<file path="src/rtl/tt_um_vedic_div_8x4.sv">
// tt_um_vedic_div_8x4: sequential 8-bit / 4-bit unsigned restoring divider,
// one quotient bit per enabled clock, in the TinyTapeout user-module wrapper.
// Optional build macro: DIV_ZERO_DETECT_EN. When it is defined, a zero divisor
// finishes one cycle after start with quotient FF, remainder 0 and err set.
// Without it, a zero divisor runs all 8 iterations.
module tt_um_vedic_div_8x4 (
    input  logic [7:0] ui_in,
    output logic [7:0] uo_out,
    input  logic [7:0] uio_in,
    output logic [7:0] uio_out,
    output logic [7:0] uio_oe,
    input  logic       ena,
    input  logic       clk,
    input  logic       rst_n
);

    typedef enum logic [1:0] {IDLE, RUN, DONE} state_t;

    state_t      state;
    logic [7:0]  dividend;
    logic [3:0]  divisor;
    logic [4:0]  part_rem;
    logic [7:0]  quot_acc;
    logic [2:0]  iter;
    logic [7:0]  quotient;
    logic [3:0]  remainder;
    logic        err;
    logic        busy;
    logic        done;

    logic        start;
    logic        rsel;
    logic        accept;
    logic        zero_trap;
    logic [4:0]  trial;
    logic        q_bit;
    logic [4:0]  next_rem;
    logic        unused_pins;

    assign start  = uio_in[4];
    assign rsel   = uio_in[5];
    assign accept = ena && start && (state == IDLE || state == DONE);
    assign unused_pins = &{1'b0, uio_in[7:6]};

`ifdef DIV_ZERO_DETECT_EN
    assign zero_trap = (divisor == 4'd0);
`else
    assign zero_trap = 1'b0;
`endif

    // One restoring step: bring down the next dividend bit and try to subtract.
    // The partial remainder is kept below the divisor, so the result fits in 4 bits;
    // with a zero divisor every compare succeeds and the trial passes through.
    always_comb begin
        trial    = {part_rem[3:0], dividend[7]};
        q_bit    = (trial >= {1'b0, divisor});
        next_rem = q_bit ? (trial - {1'b0, divisor}) : trial;
    end

    // Working registers: latch operands on accept, shift one bit per RUN cycle.
    always_ff @(posedge clk) begin
        if (accept) begin
            dividend <= ui_in;
            divisor  <= uio_in[3:0];
            part_rem <= 5'd0;
            quot_acc <= 8'd0;
            iter     <= 3'd0;
        end else if (ena && state == RUN) begin
            dividend <= {dividend[6:0], 1'b0};
            part_rem <= next_rem;
            quot_acc <= {quot_acc[6:0], q_bit};
            iter     <= iter + 3'd1;
        end
    end

    // Control FSM with registered busy/done and result registers that change only at completion.
    always_ff @(posedge clk) begin
        if (!rst_n) begin
            state     <= IDLE;
            quotient  <= 8'd0;
            remainder <= 4'd0;
            err       <= 1'b0;
            busy      <= 1'b0;
            done      <= 1'b0;
        end else if (ena) begin
            case (state)
                IDLE, DONE: begin
                    if (start) begin
                        state <= RUN;
                        err   <= 1'b0;
                        busy  <= 1'b1;
                        done  <= 1'b0;
                    end
                end
                RUN: begin
                    if (zero_trap) begin
                        quotient  <= 8'hFF;
                        remainder <= 4'h0;
                        err       <= 1'b1;
                        state     <= DONE;
                        busy      <= 1'b0;
                        done      <= 1'b1;
                    end else if (iter == 3'd7) begin
                        quotient  <= {quot_acc[6:0], q_bit};
                        remainder <= next_rem[3:0];
                        state     <= DONE;
                        busy      <= 1'b0;
                        done      <= 1'b1;
                    end
                end
                default: begin
                    state <= IDLE;
                    busy  <= 1'b0;
                    done  <= 1'b0;
                end
            endcase
        end
    end

    // Output mux: rsel only chooses what is shown, it never touches state.
    always_comb begin
        uo_out  = rsel ? {err, 3'b000, remainder} : quotient;
        uio_out = {done, busy, 6'b00_0000};
        uio_oe  = 8'b1100_0000;
    end

endmodule
</file>
<file path="config.mk">
export PLATFORM = asap7
export DESIGN_NAME = tt_um_vedic_div_8x4
export DESIGN_NICKNAME = d
export VERILOG_FILES = /design/src/rtl/tt_um_vedic_div_8x4.sv
export SDC_FILE = /design/constraint.sdc
export NUM_CORES = 1
export LEC_CHECK = 0
export BUFFER_PORTS_ARGS = -buffer_cell BUFx2_ASAP7_75t_R
export CORE_UTILIZATION = 25
export CORNER = TC
export DETAILED_ROUTE_END_ITERATION = 12
export GPL_ROUTABILITY_DRIVEN = 1
export HOLD_SLACK_MARGIN = 2.0
export PLACE_DENSITY = 0.4
export RECOVER_POWER = 25
export SKIP_LAST_GASP = 1
export SLEW_MARGIN = 40
export SYNTH_ARGS = -nofsm -noshare
export SYNTH_HDL_FRONTEND = slang
export SYNTH_SLANG_ARGS = --single-unit
export TNS_END_PERCENT = 50
</file>
<file path="constraint.sdc">
# times in ps, capacitances in fF
create_clock -name clk -period 460 [get_ports clk]
set_clock_uncertainty 5 [all_clocks]
set_input_delay 23 -clock clk [delete_from_list [all_inputs] [get_ports clk]]
set_output_delay 23 -clock clk [all_outputs]
set_load 2 [all_outputs]
</file>
; Word-level counts from Yosys, hierarchy flattened
; Index checks and enable logic that the tools add are counted.
[totals]
register_bits = 42
in_bits = 19
output_inout_bits = 24
wordCells = 40
[classes]
n_addsub = 2
n_lt_le_gt_ge = 1
eq_ne = 5
muxes = 13
n_reduce_logical = 9
[ops]
columns = op, n
row1 = $mux W8, 3
row2 = $reduce_and A3 Y1, 2
row3 = $ge A5 B4 Y1, 1
row4 = $mux W1, 4
row5 = $mux W2, 2
row6 = $mux W4, 1
row7 = $pmux W1 S2, 2
row8 = $pmux W2 S2, 1
row9 = $sub A4 B4 Y4, 1
row10 = $add A3 B1 Y3 const B, 1
row11 = $eq A3 B3 Y1 const B, 1
row12 = $logic_and A1 B1 Y1, 3
row13 = $eq A2 B1 Y1 const B, 1
row14 = $eq A2 B2 Y1 const B, 1
row15 = $logic_not A2 Y1, 1
row16 = $ne A2 B1 Y1 const B, 1
row17 = $ne A2 B2 Y1 const B, 1
row18 = $reduce_bool A2 Y1, 1
row19 = $reduce_or A2 Y1, 1
row20 = $logic_or A1 B1 Y1, 1

; Longest topological paths before layout
[logic_depth]
depth_word = 4
mapped_depth = 7
mapped_depth_nobuf = 7

; Worst setup path after synthesis
; No wires, ideal clock.
[synth_path]
kind = register -> register
start = register state[1]
end = register remainder[1]
setup_time_ps = 21.5
arrival_time_ps = 263.0
required_ps = 433.5
setup_slack_ps = 170.5
path_stages_with_launch = 8
path_buffers = 2
synth_period_minus_slack_ps = 289.5
cell_sequence = DFFHQNx1 -> INVx3 -> OR3x1 -> BUFx6f -> OR4x1 -> BUFx6f -> OR4x1 -> NAND3x1
[synth_via]
elab_chain_len = 2
[synth_rtl]
columns = item, line
row1 = "start, declared", 19  ; state_t state;
row2 = "start signal, assigned", 79  ; state <= IDLE;
row3 = "start signal, assigned", 89  ; state <= RUN;
row4 = "start signal, assigned", 100  ; state <= DONE;
row5 = $eq A2 B1 Y1, 86  ; case (state)
row6 = $reduce_and A3 Y1 (no line), n/a
row7 = "end signal, assigned", 105  ; remainder <= next_rem[3:0];
row8 = "end, declared", 26  ; logic [3:0] remainder;
; No other way between the ends.
; A chain may end at the register's enable or synchronous reset.

; Worst setup path after layout
[layout_path]
start = register state[1]
end = register quotient[1]
[layout_via]
elab_chain_len = 2
[layout_rtl]
columns = item, line
row1 = $eq A2 B1 Y1, 86
row2 = $reduce_and A3 Y1 (no line), n/a
row3 = "end signal, assigned", 104  ; quotient <= {quot_acc[6:0], q_bit};
row4 = "end, declared", 25  ; logic [7:0] quotient;
; No other way between the ends.

==> impl_results.md <==
- Status: finished, final reports clean
- First-pass GRT wire length: 878 µm
- LEAKAGE: 0.0272 µW
- Setup-failing EPs final: 0
- Largest net degree at the start of global routing: 18
- DRT Pass-1 Iters: 3
- Total CTS buffers: 5
- Starting Density: 25.7%
- DR WL/cell: 1.59 µm
- GR Overflow Total: 0
- Crit-path max FO: 14
- WP buf/inv: 2
- R2R setup slack: 133 ps
- Arr. time, crit path: 368 ps
- H-tree depth: 2
- Mean Syn Cell Area: 0.127 µm²
- Post-CTS sizing: 0
- Post-DRT Antenna Nets: 0
- Die height: 12.8 µm
- Cell Area, Placed: 31.9 µm²
- Total Power: 258 µW
- Power Density: 7650 mW/mm²
- Synthesized area: 29.1 µm²
- Final hold viol count: 0
- Register Area: 11.7 µm²
- Core Region: 113 µm²
- Worst hold slack: 4.36 ps
- Clock-pin slew on the worst setup and hold paths: 24 ps
- Crit path kind: flip-flop to flip-flop
- YS warnings: 1
- Crit-path max cell delay: 76 ps
- VDD IR max: 1660 µV
- # placed instances: 321
- Layout cell share with drive strength beyond 1: 32.1%
- Crit path max-delay cell type: OR4x1
- Sw Pwr: 79.3 µW
- Min Tclk post-route: 327 ps
- Synth unique cells: 29
- Width of the die: 12.8 µm
- CP top delay family: simple AND/OR/NAND/NOR gates
- Antenna fix cells: 0
- Area Overhead vs Synth: 16.0%
- RSZ-0062 raised after global routing: no
- Comb pwr share: 25.1%
- Final RePlAce weighted congestion: 0.516
- Sequential share of power: 50.4%
- Overall Global Routing Usage: 4.16%
- Internal: 179 µW
- Slew Limit Fails: 0
- Synthesized instance count: 229
- Skew-Pair Late Insertion Delay: 56 ps
- Iter 0 DRT Violations: 32
- # clock sinks: 40
- CP Launch Type: flip-flop
- Port bufs: 26
- Nets@finish: 284
- Synth Register Bits: 40
- DRC Markers: 0
- Io pins: 43
- Total Wirelength: 547 µm
- CP Cell Sequence: INVx3, OR3x1, OR4x1, BUFx3, NAND2x1, OA211x2
- Setup TNS: 0 ps
- Slew margin rel.: 68.9%
- Via total after detailed routing: 1,970
- CP Capture Type: flip-flop
- Total Die Area: 163 µm²
- Fin cells: 343
- Worst-margin pin slew: 99.6 ps
- Net Sw Frac: 30.7%
- Sequential-to-total area share from yosys stat: 40.1%
- Clock buffer depth: 2
- CTS tree: done
- Avg Vias per Cell: 5.74
- Clock share of power: 24.6%
- Fin crit share: 71.1%
- Root Driver: BUFx4
- Max Freq: 3.06 GHz
- Critical Path RT: 500 ps
- Hold WC Path Type: input port to flip-flop
- Vias in the first global route: 1,861
- Number of max-cap violations: 0
- DP HPWL: 391 µm
- Site Rows: 39
- Footprint of the multi-input gates: 13.9 µm²
- Fillers: 542
- Design area: 33.7 µm²
## power by group through the flow
stage | registers (µW) | logic (µW) | clock network (µW)
after floorplan | 132 | 58.6 | 0
after global placement | 135 | 63.4 | 0
after detailed placement | 135 | 63.2 | 0
after CTS | 130 | 65.5 | 65.0
after global routing | 131 | 68.9 | 68.4
final | 130 | 64.6 | 63.3
## path summary, 6_finish.rpt
| kind | cells past startpoint | start | endpoint |
|---|---|---|---|
| setup / recovery | 6 | state[1] | quotient[1] |
| hold / removal | 3 | ui_in[6] | dividend[6] |
| setup reg to reg | 6 | state[1] | quotient[1] |
| hold reg to reg | 1 | dividend[3] | dividend[3] |
## kinds of logic (layout without fill, tap and decap cells)
family | after synthesis | count (layout) | synth area share (%)
and+or+nand+nor | 66 | 66 | 20.8
adders and majority gates | 1 | 1 | 0.702
other | 2 | 14 | 0.301
xor gates and xnor gates | 4 | 4 | 2.21
DFF | 40 | 40 | 40.1
buffers and inverters | 57 | 81 | 11.7
AOI/OAI and AO/OA | 59 | 59 | 24.1
## cell type report
type                       instances  share of cell area, %
clock inverter                     1                  0.216
tie                               14                   1.82
sequential                        40                   34.6
tap                               78                   6.74
timing repair buffer              41                   8.91
inverter                          32                   4.28
multi-input combinational        130                   41.2
clock buffer                       7                   2.20
## sequential cells by signal, summed over array words and instances, names as in the netlist, 3 cells and up
name       flops
dividend       8
quotient       8
quot_acc       7
divisor        4
part_rem       4
remainder      4
iter           3
## synthesized netlist by cell type, drive strengths merged
library cell	instances	area (µm²)
AO211	1	0.233
OR4	7	0.714
OR3	7	0.612
NOR2	8	0.700
AO221	1	0.146
OA211	13	1.52
TIEHI	1	0.0437
NAND3	1	0.160
OA21	6	0.612
AND4	3	0.306
AO22	15	1.97
XNOR2	4	0.642
FA	1	0.204
NAND2	18	1.57
AO21	9	0.787
BUF	25	1.97
DFFHQN	40	11.7
TIELO	1	0.0437
AND2	9	0.787
OAI22	4	0.583
AOI21	7	0.816
OR2	1	0.0875
AND3	10	0.875
INV	32	1.44
AND5	2	0.233
OAI21	3	0.350
## routing by layer
metal | global-route usage [%] | wire (µm) | vias up
M7 | 0 | 0 | -
M6 | 0 | 0 | 0
M5 | 1.13 | 19 | 0
M4 | 1.68 | 32 | 27
M3 | 7.74 | 247 | 69
M2 | 9.85 | 247 | 1054
M1 | - | - | 820
## metrics by stage
step	util, %	worst slack [ps]
finish	29.8	133
global placement	28.2	131
CTS	29.8	131
global route	29.8	119
detailed placement	28.2	131
floorplan	-	171
## worst reg2reg max path: cells and delay by family (launching register included)
kind | cells | stage delay, ps
flip-flops | 1 | 71
AO/OA/AOI/OAI | 1 | 27
buffers and inverters | 2 | 59
AND/OR/NAND/NOR | 3 | 155
## what timing repair did
item,4_1_cts,5_1_grt
setup buffers,0,0
setup endpoints to repair,0,0
hold buffers,14,0
hold endpoints to repair,12,0
## placed cells by master (no fill, tap or decap), types with 7 or more instances in the layout
cell type	Yosys	layout
AND2x2	9	9
AND3x1	10	10
AO21x1	9	9
AO22x1	15	15
AOI21x1	7	7
BUFx2	23	40
DFFHQNx1	40	40
INVx1	30	30
NAND2x1	18	18
NOR2x1	8	8
OA211x2	13	13
OR3x1	7	7
OR4x1	7	7
TIELOx1	1	12
Power figures use the tool's default switching activity.
